<file path="src/rtl/spi_arb_pkg.sv">
// spi_arb_pkg: shared types and constants for the SPI bus arbiter
package spi_arb_pkg;
    typedef enum logic [1:0] {IDLE, LAUNCH, BUSY, CMPLT} arb_state_t;
    localparam logic [15:0] TMO_RESP = 16'hFFFF;
endpackage

</file>
<file path="src/rtl/rr_arbiter.sv">
// rr_arbiter: combinational round-robin pick starting just after the last owner
module rr_arbiter #(
    parameter int NUM_REQ = 2,
    parameter int IW = (NUM_REQ > 1) ? $clog2(NUM_REQ) : 1
) (
    input  logic [NUM_REQ-1:0] req,
    input  logic [IW-1:0]      last,
    output logic [NUM_REQ-1:0] gnt,
    output logic [IW-1:0]      idx
);
    logic [IW-1:0] cand;
    always_comb begin
        idx = '0;
        cand = '0;
        // descending scan so the candidate nearest to last+1 is written last and wins
        for (int k = NUM_REQ; k >= 1; k--) begin
            cand = IW'((int'(last) + k) % NUM_REQ);
            if (req[cand]) idx = cand;
        end
        gnt = (|req) ? (NUM_REQ'(1) << idx) : '0;
    end
endmodule

</file>
<file path="src/rtl/spi_bus_arb.sv">
// spi_bus_arb: shares one SPI_mnrch engine among NUM_REQ requesters with round-robin and watchdog
module spi_bus_arb
    import spi_arb_pkg::*;
#(
    parameter int NUM_REQ = 2,
    parameter int TMO_CYC = 4096
) (
    input  logic                    clk,
    input  logic                    rst,
    input  logic [NUM_REQ-1:0]      req,
    input  logic [NUM_REQ*16-1:0]   req_cmd,
    output logic [NUM_REQ-1:0]      done,
    output logic [NUM_REQ-1:0]      err,
    output logic [15:0]             resp,
    output logic                    snd,
    output logic [15:0]             cmd,
    input  logic                    spi_done,
    input  logic [15:0]             spi_resp,
    input  logic                    mnrch_SS_n,
    output logic [NUM_REQ-1:0]      SS_n
);
    localparam int IW = (NUM_REQ > 1) ? $clog2(NUM_REQ) : 1;
    localparam int WW = $clog2(TMO_CYC);
    localparam logic [WW-1:0] WD_MAX = WW'(TMO_CYC - 1);

    arb_state_t state_q, state_d;
    logic [IW-1:0] owner_q, owner_d, last_q, last_d, gnt_idx;
    logic [NUM_REQ-1:0] gnt, own_oh;
    logic [15:0] cmd_q, cmd_d, resp_q, resp_d;
    logic [WW-1:0] wdog_q, wdog_d;
    logic abort_q, abort_d, snd_q, snd_d, spi_done_q, spi_rise;

    rr_arbiter #(.NUM_REQ(NUM_REQ), .IW(IW)) u_rr (
        .req  (req),
        .last (last_q),
        .gnt  (gnt),
        .idx  (gnt_idx)
    );

    // only a fresh rising edge completes; a level left high from a previous transfer is ignored
    assign spi_rise = spi_done & ~spi_done_q;

    always_comb begin
        state_d = state_q;
        owner_d = owner_q;
        last_d  = last_q;
        cmd_d   = cmd_q;
        resp_d  = resp_q;
        abort_d = abort_q;
        snd_d   = state_q == LAUNCH;
        wdog_d  = (state_q == BUSY && wdog_q != WD_MAX) ? wdog_q + 1'b1 : wdog_q;
        case (state_q)
            IDLE: if (|gnt) begin
                owner_d = gnt_idx;
                cmd_d   = req_cmd[16*gnt_idx +: 16];
                state_d = LAUNCH;
            end
            LAUNCH: begin
                wdog_d  = '0;
                state_d = BUSY;
            end
            BUSY: if (spi_rise) begin
                resp_d  = spi_resp;
                state_d = CMPLT;
            end else if (wdog_q == WD_MAX) begin
                resp_d  = TMO_RESP;
                abort_d = 1'b1;
                state_d = CMPLT;
            end
            default: begin
                last_d  = owner_q;
                abort_d = 1'b0;
                state_d = IDLE;
            end
        endcase
    end

    always_ff @(posedge clk or posedge rst) begin
        if (rst) begin
            state_q    <= IDLE;
            owner_q    <= '0;
            last_q     <= IW'(NUM_REQ - 1);
            cmd_q      <= '0;
            resp_q     <= '0;
            wdog_q     <= '0;
            abort_q    <= 1'b0;
            snd_q      <= 1'b0;
            spi_done_q <= 1'b0;
        end else begin
            state_q    <= state_d;
            owner_q    <= owner_d;
            last_q     <= last_d;
            cmd_q      <= cmd_d;
            resp_q     <= resp_d;
            wdog_q     <= wdog_d;
            abort_q    <= abort_d;
            snd_q      <= snd_d;
            spi_done_q <= spi_done;
        end
    end

    assign own_oh = NUM_REQ'(1) << owner_q;
    assign snd    = snd_q;
    assign cmd    = cmd_q;
    assign resp   = resp_q;
    assign done   = (state_q == CMPLT) ? own_oh : '0;
    assign err    = (state_q == CMPLT && abort_q) ? own_oh : '0;

    for (genvar g = 0; g < NUM_REQ; g++) begin : g_ss
        assign SS_n[g] = (state_q != IDLE && owner_q == IW'(g)) ? mnrch_SS_n : 1'b1;
    end
endmodule

</file>
<file path="config.mk">
export PLATFORM = asap7
export DESIGN_NAME = spi_bus_arb
export DESIGN_NICKNAME = d
export VERILOG_FILES = /design/src/rtl/spi_arb_pkg.sv /design/src/rtl/rr_arbiter.sv /design/src/rtl/spi_bus_arb.sv
export SDC_FILE = /design/constraint.sdc
export NUM_CORES = 1
export LEC_CHECK = 0
export BUFFER_PORTS_ARGS = -buffer_cell BUFx2_ASAP7_75t_R
export CAP_MARGIN = 30
export CORE_MARGIN = 1.2
export CORE_UTILIZATION = 52
export CORNER = WC
export DETAILED_ROUTE_END_ITERATION = 16
export PLACE_DENSITY = 0.88
export REMOVE_ABC_BUFFERS = 1
export SYNTH_ARGS = -nofsm -noshare
export SYNTH_HDL_FRONTEND = slang
export SYNTH_HIERARCHICAL = 1
export SYNTH_MINIMUM_KEEP_SIZE = 0
export SYNTH_SLANG_ARGS = --single-unit
</file>
<file path="constraint.sdc">
# times in ps, capacitances in fF
create_clock -name clk -period 470 [get_ports clk]
set_input_delay 94 -clock clk [delete_from_list [all_inputs] [get_ports clk]]
set_output_delay 94 -clock clk [all_outputs]
set_load 1 [all_outputs]
</file>
Word-level counts from Yosys, hierarchy flattened
Index checks and enable logic that the tools add are counted.
Storage, ports and cells
  register bits: 51
  latch bits: 0
  memory bits (writable): 0
  ROM bits: 0
  bits of input ports: 54
  word-level logic and storage cells: 68
  memories: 0
Operators by class
  add/subtract/negate cells: 3
  $mul: 0
  divide/modulo/power cells: 0
  magnitude comparators: 2
  eq/ne operators: 9
  shifts and indexed selects: 3
  multiplexer cells: 22
  bitwise gates (word level): 4
  reduce and logical (&&, ||, !) cells: 16
Operators by type and width (count)
  two-way mux 16 bit: 2
  variable part select 32 x 6 -> 16 bit: 1
  two-way mux 12 bit: 2
  adder 12 x 1 -> 12 bit (second input constant): 1
  == test 12 bit (second input constant): 1
  two-way mux 2 bit: 6
  != test 12 bit (second input constant): 1
  two-way mux 1 bit: 10
  one-hot mux 2 bit (3 select lines): 1
  AND reduction 2 bit: 3
  nonzero test 2 bit: 3
  OR reduction 2 bit: 3
  == test 2 bit (second input constant): 2
  logical AND 1 bit: 4
  less-than comparator 1 x 2 -> 1 bit (second input constant): 2
  != test 2 bit (second input constant): 2
  << shifter 1 x 1 -> 2 bit (first input constant): 2
  != test 3 x 2 -> 1 bit (second input constant): 1
  NOT 1 bit: 3
  AND reduction 3 bit: 1
  OR reduction 3 bit: 1
  adder 1 bit (second input constant): 2
  == test 2 x 1 -> 1 bit (second input constant): 1
  zero test 2 bit: 1
  3 further kinds: 3

Logic depth before layout (Yosys ltp)
Gate-level depths: netlist (run 1).
  depth after elaboration: 10
  mapped depth: 7
  mapped depth without buffers: 5

Modules after synthesis
Netlist (run 1), hierarchy kept.
Modules (own cells, without submodules)
  spi_bus_arb: times used 1, cells an instance 283, area an instance 38.856 sq um
  rr_arbiter: times used 1, cells an instance 4, area an instance 0.350 sq um

Least setup slack after synthesis (run 1)
OpenSTA, ideal clock, no wires.
  path type: reg-to-reg
  start: register wdog_q[0]
  end: register resp_q[0], in the netlist resp[0]
  arrival time: 394.6 ps
  required time: 430.0 ps
  setup slack: 35.4 ps
  stages on the path, launching flop included: 8
  path buffers: 3
  period minus slack after synthesis: 434.6 ps
  cells stage by stage: DFFASRHQNx1 > BUFx6f > OR5x1 > OR3x1 > AO21x1 > BUFx6f > BUFx12f > AOI22x1
On the way
  longest elaborated chain between the ends: 3
RTL lines
  start: declaration: line spi_bus_arb.sv:30  | logic [WW-1:0] wdog_q, wdog_d;
  start signal: assignment: line spi_bus_arb.sv:95  | wdog_q <= wdog_d;
  == test 12 bit: line spi_bus_arb.sv:65  | end else if (wdog_q == WD_MAX) begin
  nonzero test 2 bit (no source line)
  AND reduction 2 bit (no source line)
  end signal: assignment: line spi_bus_arb.sv:94  | resp_q <= resp_d;
  end: declaration: line spi_bus_arb.sv:29  | logic [15:0] cmd_q, cmd_d, resp_q, resp_d;
Every way passes these cells.
A chain may end at the register's enable or synchronous reset.

Worst setup path in the final report (run 1)
  start: register state_q[1]
  end: output SS_n[0]
On the way
  longest elaborated chain between the ends: 3
RTL lines
  start: declaration: line spi_bus_arb.sv:26  | arb_state_t state_q, state_d;
  start signal: assignment: line spi_bus_arb.sv:90  | state_q <= state_d;
  nonzero test 2 bit: line spi_bus_arb.sv:110  | assign SS_n[g] = (state_q != IDLE && owner_q == IW'(g)) ? mnrch_SS_n : 1'b1;
  logical AND 1 bit: line spi_bus_arb.sv:110
  two-way mux 1 bit: line spi_bus_arb.sv:110
  end: declaration: line spi_bus_arb.sv:20  | output logic [NUM_REQ-1:0] SS_n
Every way passes these cells.

==> results.sh, run 1 <==
export IMPL_outcome="complete, no violations"
export IMPL_synth_area_leader_cell="DFFASRHQNx1"
export IMPL_endpoint_kind="output pin"
export IMPL_drt_antenna_violating_nets=0
export IMPL_hold_violations=0
export IMPL_clockBufferDepth=2
export IMPL_die_area_sq_um=123
export IMPL_grt_usage=0.0793
export IMPL_routedWlPerCell_um=1.55
export IMPL_hold_worst_slack_ps=15.9
export IMPL_syn_to_final_growth_pct=29.5
export IMPL_clkSinkCount=51
export IMPL_worstPathRequired_ps=376
export IMPL_synth_most_common_cell="INVx1"
export IMPL_skew_ps=11.9
export IMPL_syn_area_sq_um=39.2
export IMPL_grt_pass1_vias=2905
export IMPL_vias=3021
export IMPL_clkPwrFrac=0.108
export IMPL_period_minus_slack_ps=455
export IMPL_ys_types=27
export IMPL_rows=31
export IMPL_worst_pin_slew_ps=157
export IMPL_synth_top_area_frac=0.493
export IMPL_async_reset_ff_frac=1.00
export IMPL_routabilityCongestion=0.598
export IMPL_worst_setup_path_start_kind="flip-flop"
export IMPL_layout_drive_gt1_share=0.340
export IMPL_die_w_um=11.1
export IMPL_slew_violations=0
export IMPL_power_switching_mw=0.162
export IMPL_setup_violations=0
export IMPL_drc=0
export IMPL_viasPerCell=6.01
export IMPL_die_y_um=11.1
export IMPL_cts_root_buffer="BUFx2"
export IMPL_tritoncts="built"
export IMPL_crit_fanout=5
export IMPL_synth_area_leaders="DFFASRHQNx1 (49%), INVx1 (9.0%), AOI22x1 (6.0%), AOI21x1 (5.4%), NAND2x1 (5.1%)"
export IMPL_swShare=0.385
export IMPL_syn_inst=287
export IMPL_internal_power_mw=0.258
export IMPL_grt_overflow=0
export IMPL_ys_flop_type="DFFASRHQNx1"
export IMPL_fin_nets=494
export IMPL_ir_worst_vdd_mv=2.45
export IMPL_leakage_nw=447
export IMPL_worstSetupPathType="reg2out"
export IMPL_comb_power_share=0.444
export IMPL_avgSynthCellArea_sq_um=0.137
export IMPL_min_delay_path_class="in2reg"
export IMPL_cts_resized=0
export IMPL_yosysWarningCount=33
export IMPL_synth_seq_area_share=0.493
export IMPL_path_clk_slew_ps=78
export IMPL_seq_power_share=0.448
export IMPL_max_cap_viol_count=0
export IMPL_post_route_period_util=0.968
export IMPL_io_buffers=92
export IMPL_synthTopCellsByCount="INVx1 (81), DFFASRHQNx1 (51), NAND2x1 (23)"
export IMPL_placed_cells=490
export IMPL_ys_seq_elements=51
export IMPL_io_pins=93
export IMPL_drt_wl_total_um=782
export IMPL_drtPass1Iterations=4
export IMPL_r2r_slack_ps=31
export IMPL_max_freq_mhz=2200
export IMPL_initial_utilization=0.542
export IMPL_htreeDepth=2
export IMPL_place_detailed_hpwl_um=640
export IMPL_core_area_sq_um=72.3
export IMPL_max_slew_margin_rel=0.508
export IMPL_cts_made_buffers=5
export IMPL_first_iter_violations=123
export IMPL_p_per_area_nw_per_um2=8270
export IMPL_clk_latency_ps=88
export IMPL_diodes=0
export IMPL_grt_start_max_net_pins=34
export IMPL_grt_pass1_wl_mm=1.30
export IMPL_fin_cells=503
export IMPL_arrival_ps=361
export IMPL_rsz0062_at_grt="false"
registers in the layout, indices dropped and copies added, names as in the netlist:
signal	count
cmd	16
spi_done_q	1
abort_q	1
resp	16
state_q	2
owner_q	1
snd	1
last_q	1
wdog_q	12
worst paths after layout:
path / endpoint / depth (start not counted) / from
worst min register to register: cmd[12] / 1 / cmd[12]
worst max-delay path: SS_n[0] / 3 / state_q[1]
min in group asynchronous: spi_done_q / 3 / rst
max in group asynchronous: cmd[0] / 4 / rst
worst min-delay path: resp[5] / 3 / spi_resp[5]
worst max register to register: resp[2] / 6 / state_q[0]
repair_timing:
action,CTS,global route
hold buffers,1,1
setup buffers,0,3
endpoints found under the hold margin,1,2
setup endpoints to repair,0,3
critical path: stages (launching register included):
cell and delay [ps]:
DFFASRHQNx1 135, AND2x2 56, OR3x1 48, BUFx2 32
power by group through the flow:
stage	registers [mW]	clock network, mW	logic, mW
floorplan	0.189	0	0.120
finish	0.188	0.0452	0.187
global route	0.191	0.0489	0.199
CTS	0.188	0.0457	0.185
global placement	0.190	0	0.182
detailed placement	0.191	0	0.185
logic make-up after synthesis:
logic type,synth area share
flip-flops,0.493
buffers and inverters,0.126
AND/OR/NAND/NOR,0.167
other,0.00112
AO/OA/AOI/OAI,0.212
metrics by stage:
step	power [mW]	util	instance area, sq um	TNS [ps]	worst slack (ps)
global placement	0.372	0.685	49.6	0	55.7
finish	0.420	0.702	50.8	0	15.0
detailed placement	0.376	0.685	49.6	0	50.1
global route	0.439	0.702	50.8	0	0.284
floorplan	0.309	-	40.0	-547	-60.2
CTS	0.419	0.698	50.5	0	5.68
final cells by class:
cell class	count	area, sq um
tie cells	51	2.23
fillers	391	21.5
multi-input cells	139	14.9
clock inverters	3	0.481
repair buffers	110	8.08
clock buffers	5	0.365
flip-flops and latches	51	19.3
inverters	82	3.62
well taps	62	1.81
layer usage:
layer	part of all wire	wire length, um	global-route usage
M2	0.32	253	0.158
M3	0.48	376	0.156
M4	0.14	113	0.0471
M5	0.049	38	0.0294
M6	0	0	0
M7	0	0	0
cells in the final DEF, fill, tap and decap left out, drive strengths merged, types with 2 or more instances in the layout:
cell,count
BUF,115
INV,84
DFFASRHQN,51
TIEHI,51
NAND2,23
AOI21,18
OA211,17
AOI22,16
NOR2,12
OR3,9
AO21,8
AND3,6
AND2,5
OR4,4
OA21,4
NOR3,3
OR2,3
OR5,2
OAI21,2
AO32,2
AND4,2
Note: power is estimated with default switching activity, not from simulation.
==> run 2, diff against run 1 <==
Clock period 470 ps to 455 ps, I/O delays scaled along.
==> run 2 against run 1 <==
Critical path depth is 1 higher. Non-clock buffer count did not move. Setup slack gained 3.5 ps. Die area unchanged. Wire length rose by 0.90%. Sequential share of layout area is 0.066 points higher. Register-to-register slack got worse by 6 ps. Sequential power rose by 2%. Clock power rose by 12%. Critical endpoint is now err[1]. Clock skew is 2.3 ps lower.
==> results.sh, run 2 (synthesized netlist as in run 1, its figures left out) <==
export IMPL_endpoint_kind="output pin"
export IMPL_swShare=0.376
export IMPL_initial_utilization=0.542
export IMPL_r2r_slack_ps=24
export IMPL_cts_resized=0
export IMPL_tritoncts="built"
export IMPL_fin_setup_tns_ps=0
export IMPL_first_iter_violations=77
export IMPL_grt_usage=0.0803
export IMPL_layout_drive_gt1_share=0.340
export IMPL_fin_area_sq_um=50.7
export IMPL_clockBufferDepth=2
export IMPL_ir_worst_vdd_mv=2.18
export IMPL_cpPeakStageDelay_ps=127
export IMPL_leakage_nw=450
export IMPL_fin_cells=503
export IMPL_p_per_area_nw_per_um2=8650
export IMPL_path_clk_slew_ps=68
export IMPL_die_area_sq_um=123
export IMPL_place_detailed_hpwl_um=640
export IMPL_routedWlPerCell_um=1.57
export IMPL_worstSetupPathType="reg2out"
export IMPL_cts_made_buffers=5
export IMPL_routabilityCongestion=0.584
export IMPL_setup_violations=0
export IMPL_crit_fanout=5
export IMPL_max_cap_viol_count=0
export IMPL_drt_antenna_violating_nets=0
export IMPL_place_area_sq_um=49.7
export IMPL_worstReg2RegStart="wdog_q[4]"
export IMPL_max_slew_margin_rel=0.550
export IMPL_ff_latch_area_sq_um=19.3
export IMPL_mostFrequentLayoutCell="BUFx2"
export IMPL_cp_startpoint="owner_q"
export IMPL_clkPwrFrac=0.115
export IMPL_power_switching_mw=0.165
export IMPL_worst_pin_slew_ps=144
export IMPL_cp_cell_sequence="OR3x1 > OR2x2 > INVx1 > BUFx2"
export IMPL_setup_ws_ps=18.5
export IMPL_grt_pass1_vias=2914
export IMPL_clkSinkCount=51
export IMPL_hold_violations=0
export IMPL_slew_violations=0
export IMPL_rsz0062_at_grt="false"
export IMPL_die_y_um=11.1
export IMPL_internal_power_mw=0.273
export IMPL_fin_nets=494
export IMPL_final_cell_mix="BUFx2 (112), INVx1 (80), DFFASRHQNx1 (51), TIEHIx1 (51), NAND2x1 (23)"
export IMPL_min_delay_path_class="in2async"
export IMPL_die_w_um=11.1
export IMPL_clk_latency_ps=86
export IMPL_reg2regPathDepth=5
export IMPL_grt_pass1_wl_mm=1.30
export IMPL_max_freq_mhz=2290
export IMPL_dpl_worst_slack_ps=38.6
export IMPL_placed_cells=492
export IMPL_worstPathRequired_ps=364
export IMPL_vias=2984
export IMPL_r2r_end="resp[15]"
export IMPL_drc=0
export IMPL_cp_endpoint="err[1]"
export IMPL_period_minus_slack_ps=437
export IMPL_comb_power_share=0.447
export IMPL_htreeDepth=2
export IMPL_rows=31
export IMPL_syn_to_final_growth_pct=29.3
export IMPL_power_mw=0.439
export IMPL_multi_input_area_sq_um=14.9
export IMPL_drtPass1Iterations=3
export IMPL_seq_power_share=0.438
export IMPL_grt_start_max_net_pins=34
export IMPL_viasPerCell=5.93
export IMPL_arrival_ps=346
export IMPL_hold_worst_slack_ps=5.17
export IMPL_post_route_util=0.701
export IMPL_worst_setup_path_start_kind="flip-flop"
export IMPL_grt_overflow=0
export IMPL_outcome="complete, no violations"
export IMPL_fill_cells=385
export IMPL_skew_ps=9.58
export IMPL_crit_slowest_cell="DFFASRHQNx1"
export IMPL_core_area_sq_um=72.3
export IMPL_diodes=0
export IMPL_io_buffers=92
export IMPL_io_pins=93
export IMPL_cts_root_buffer="BUFx2"
export IMPL_drt_wl_total_um=789
export IMPL_post_route_period_util=0.959
-- run 2: how the worst min path moves through the flow --
stage | end | slack (ps) | cells past startpoint
after CTS | cmd[1] | 5 | 2
final | cmd[1] | 5 | 2
after floorplan | spi_done_q | 72 | 0
after global placement | cmd[8] | 83 | 1
after detailed placement | cmd[11] | 84 | 1
after global routing | cmd[1] | 0.1 | 2
-- run 2: repair_timing --
action	4_1_cts	5_1_grt
setup buffers	2	0
endpoints found under the setup margin	5	0
endpoints found under the hold margin	1	0
hold buffers	1	0
-- run 2: cell type report --
class / instances / share of cell area
Sequential cell: 51 / 0.381
Timing Repair Buffer: 110 / 0.160
Tap cell: 62 / 0.0357
Clock inverter: 1 / 0.00173
Inverter: 82 / 0.0713
Tie cell: 51 / 0.0440
Clock buffer: 7 / 0.0127
Multi-Input combinational cell: 139 / 0.293
-- run 2: per-layer routing --
metal / wire, um / up-vias / GRT usage
M2: 256 / 1552 / 0.162
M4: 121 / 47 / 0.0500
M1: - / 1165 / -
M5: 38 / 0 / 0.0284
M3: 373 / 220 / 0.155
M6: 0 / 0 / 0
M7: 0 / - / 0
-- run 2: critical path: cells and delay by family (launching register included) --
family / cells / cell delay (ps)
buf+inv: 2 / 38
flops: 1 / 127
simple gates: 2 / 97
-- run 2: power by group through the flow --
stage / Clock (mW) / Combinational, mW / Sequential [mW]
2_1_floorplan: 0 / 0.124 / 0.195
3_3_place_gp: 0 / 0.189 / 0.197
3_5_place_dp: 0 / 0.193 / 0.197
4_1_cts: 0.0508 / 0.198 / 0.192
5_1_grt: 0.0538 / 0.209 / 0.195
6_report: 0.0505 / 0.196 / 0.192
==> run 3, diff against run 2 <==
Settings changed: REMOVE_ABC_BUFFERS 1 to default.
==> run 3 against run 2 <==
Register-to-register slack worse by 6 ps. Sequential share of layout area decreased by 0.23 points. Global-route usage rose by 0.31 points. Cell count rose by 0.60%. Clock power is 6.1% lower. Critical path type unchanged.
==> results.sh, run 3 (synthesized netlist as in run 1, its figures left out) <==
export IMPL_layout_drive_gt1_share=0.349
export IMPL_crit_buf_inv=1
export IMPL_final_cell_mix="BUFx2 (111), INVx1 (78), DFFASRHQNx1 (51), TIEHIx1 (51), NAND2x1 (23)"
export IMPL_path_clk_slew_ps=76
export IMPL_worst_pin_slew_ps=198
export IMPL_grt_start_max_net_pins=33
export IMPL_core_area_sq_um=72.3
export IMPL_htreeDepth=2
export IMPL_die_y_um=11.1
export IMPL_critPathTopFamily="flip-flops"
export IMPL_fin_nets=497
export IMPL_clk_latency_ps=88
export IMPL_skew_ps=10.1
export IMPL_max_freq_mhz=2210
export IMPL_crit_slowest_cell="DFFASRHQNx1"
export IMPL_cts_made_buffers=5
export IMPL_p_per_area_nw_per_um2=8620
export IMPL_io_buffers=92
export IMPL_initial_utilization=0.542
export IMPL_place_detailed_hpwl_um=650
export IMPL_dr_wl_m4_um=136
export IMPL_drt_wl_total_um=814
export IMPL_cpPeakStageDelay_ps=137
export IMPL_routedWlPerCell_um=1.61
export IMPL_cts_root_buffer="BUFx2"
export IMPL_dpl_worst_slack_ps=38.9
export IMPL_drc=0
export IMPL_grt_usage=0.0833
export IMPL_max_cap_viol_count=0
export IMPL_drt_antenna_violating_nets=0
export IMPL_setup_violations=0
export IMPL_drtPass1Iterations=3
export IMPL_worst_setup_path_start_kind="flip-flop"
export IMPL_worstSetupPathType="reg2out"
export IMPL_viasPerCell=5.95
export IMPL_rows=31
export IMPL_wl_m2_um=267
export IMPL_outcome="complete, no violations"
export IMPL_die_w_um=11.1
export IMPL_cp_cell_sequence="AND2x2 > OR3x1 > BUFx2"
export IMPL_ir_worst_vdd_mv=2.77
export IMPL_crit_fanout=6
export IMPL_min_delay_path_class="in2reg"
export IMPL_rsz0062_at_grt="true"
export IMPL_m3_usage=0.155
export IMPL_mostFrequentLayoutCell="BUFx2"
export IMPL_clockBufferDepth=2
export IMPL_vias=3009
export IMPL_diodes=0
export IMPL_slew_violations=0
export IMPL_worstPathRequired_ps=364
export IMPL_leakage_nw=460
export IMPL_syn_to_final_growth_pct=30.1
export IMPL_hold_violations=0
export IMPL_grt_overflow=0
export IMPL_arrival_ps=362
export IMPL_endpoint_kind="output pin"
export IMPL_clkSinkCount=51
export IMPL_grt_pass1_vias=2911
export IMPL_power_mw=0.440
export IMPL_first_iter_violations=103
export IMPL_routabilityCongestion=0.567
export IMPL_grt_pass1_wl_mm=1.35
export IMPL_post_route_period_util=0.995
export IMPL_globalRoutem4Util=0.0575
export IMPL_tritoncts="built"
export IMPL_period_minus_slack_ps=453
export IMPL_setup_ws_ps=2.17
export IMPL_grt_util_m2=0.170
export IMPL_io_pins=93
export IMPL_max_slew_margin_rel=0.381
export IMPL_top_usage_layer="M2"
export IMPL_die_area_sq_um=123
export IMPL_route_m3_wl_um=374
[run 3: report_power, final]
part           switching, mW  total, mW  internal [mW]
Clock                 0.0349     0.0474         0.0124
Sequential            0.0339      0.194          0.160
Combinational          0.101      0.199         0.0979
[run 3: worst paths after layout]
path / from / endpoint / slack [ps] / cells after the start
max: state_q[1] / SS_n[1] / 2 / 3
min: spi_resp[13] / resp[13] / 14 / 3
max reg2reg: wdog_q[3] / resp[15] / 18 / 5
min reg2reg: cmd[12] / cmd[12] / 81 / 1
max in group asynchronous: rst / wdog_q[2] / 282 / 3
min in group asynchronous: rst / cmd[8] / 34 / 2
[run 3: area by class of cell]
type                            instances  area [sq um]
Clock buffer                            5         0.365
Clock inverter                          3         0.292
Fill cell                             408          21.3
Inverter                               82          3.65
Multi-Input combinational cell        139          14.9
Sequential cell                        51          19.3
Tap cell                               62          1.81
Tie cell                               51          2.23
Timing Repair Buffer                  113          8.46
[run 3: what timing repair did]
action / in CTS / in global routing
setup endpoints to repair: 3 / 5
setup buffers: 2 / 4
gates resized for setup: 0 / 4
hold endpoints to repair: 1 / 0
hold buffers: 1 / 0
pin swaps: 1 / 1
[run 3: stage by stage]
stage	instance area (sq um)	setup TNS [ps]	util	instances	hold slack, ps
6_report	51.0	0	0.705	506	14.5
5_1_grt	51.0	-35.2	0.705	506	7.30
4_1_cts	50.6	0	0.700	502	11.5
3_5_place_dp	49.8	0	0.688	491	84.1
3_3_place_gp	49.8	0	0.688	491	83.5
2_1_floorplan	41.4	0	-	337	72.1
[run 3: per-layer routing]
| metal | up-vias | part of all wire |
|---|---|---|
| M1 | 1171 | - |
| M3 | 214 | 0.46 |
| M7 | - | 0 |
| M5 | 0 | 0.044 |
| M4 | 37 | 0.17 |
| M2 | 1587 | 0.33 |
| M6 | 0 | 0 |
[run 3: worst register-to-register path, delay by kind of cell (launching register included)]
family / cells / stage delay, ps
AO/OA/AOI/OAI: 2 / 79
buffers and inverters: 1 / 57
flip-flops: 1 / 126
AND/OR/NAND/NOR: 2 / 143
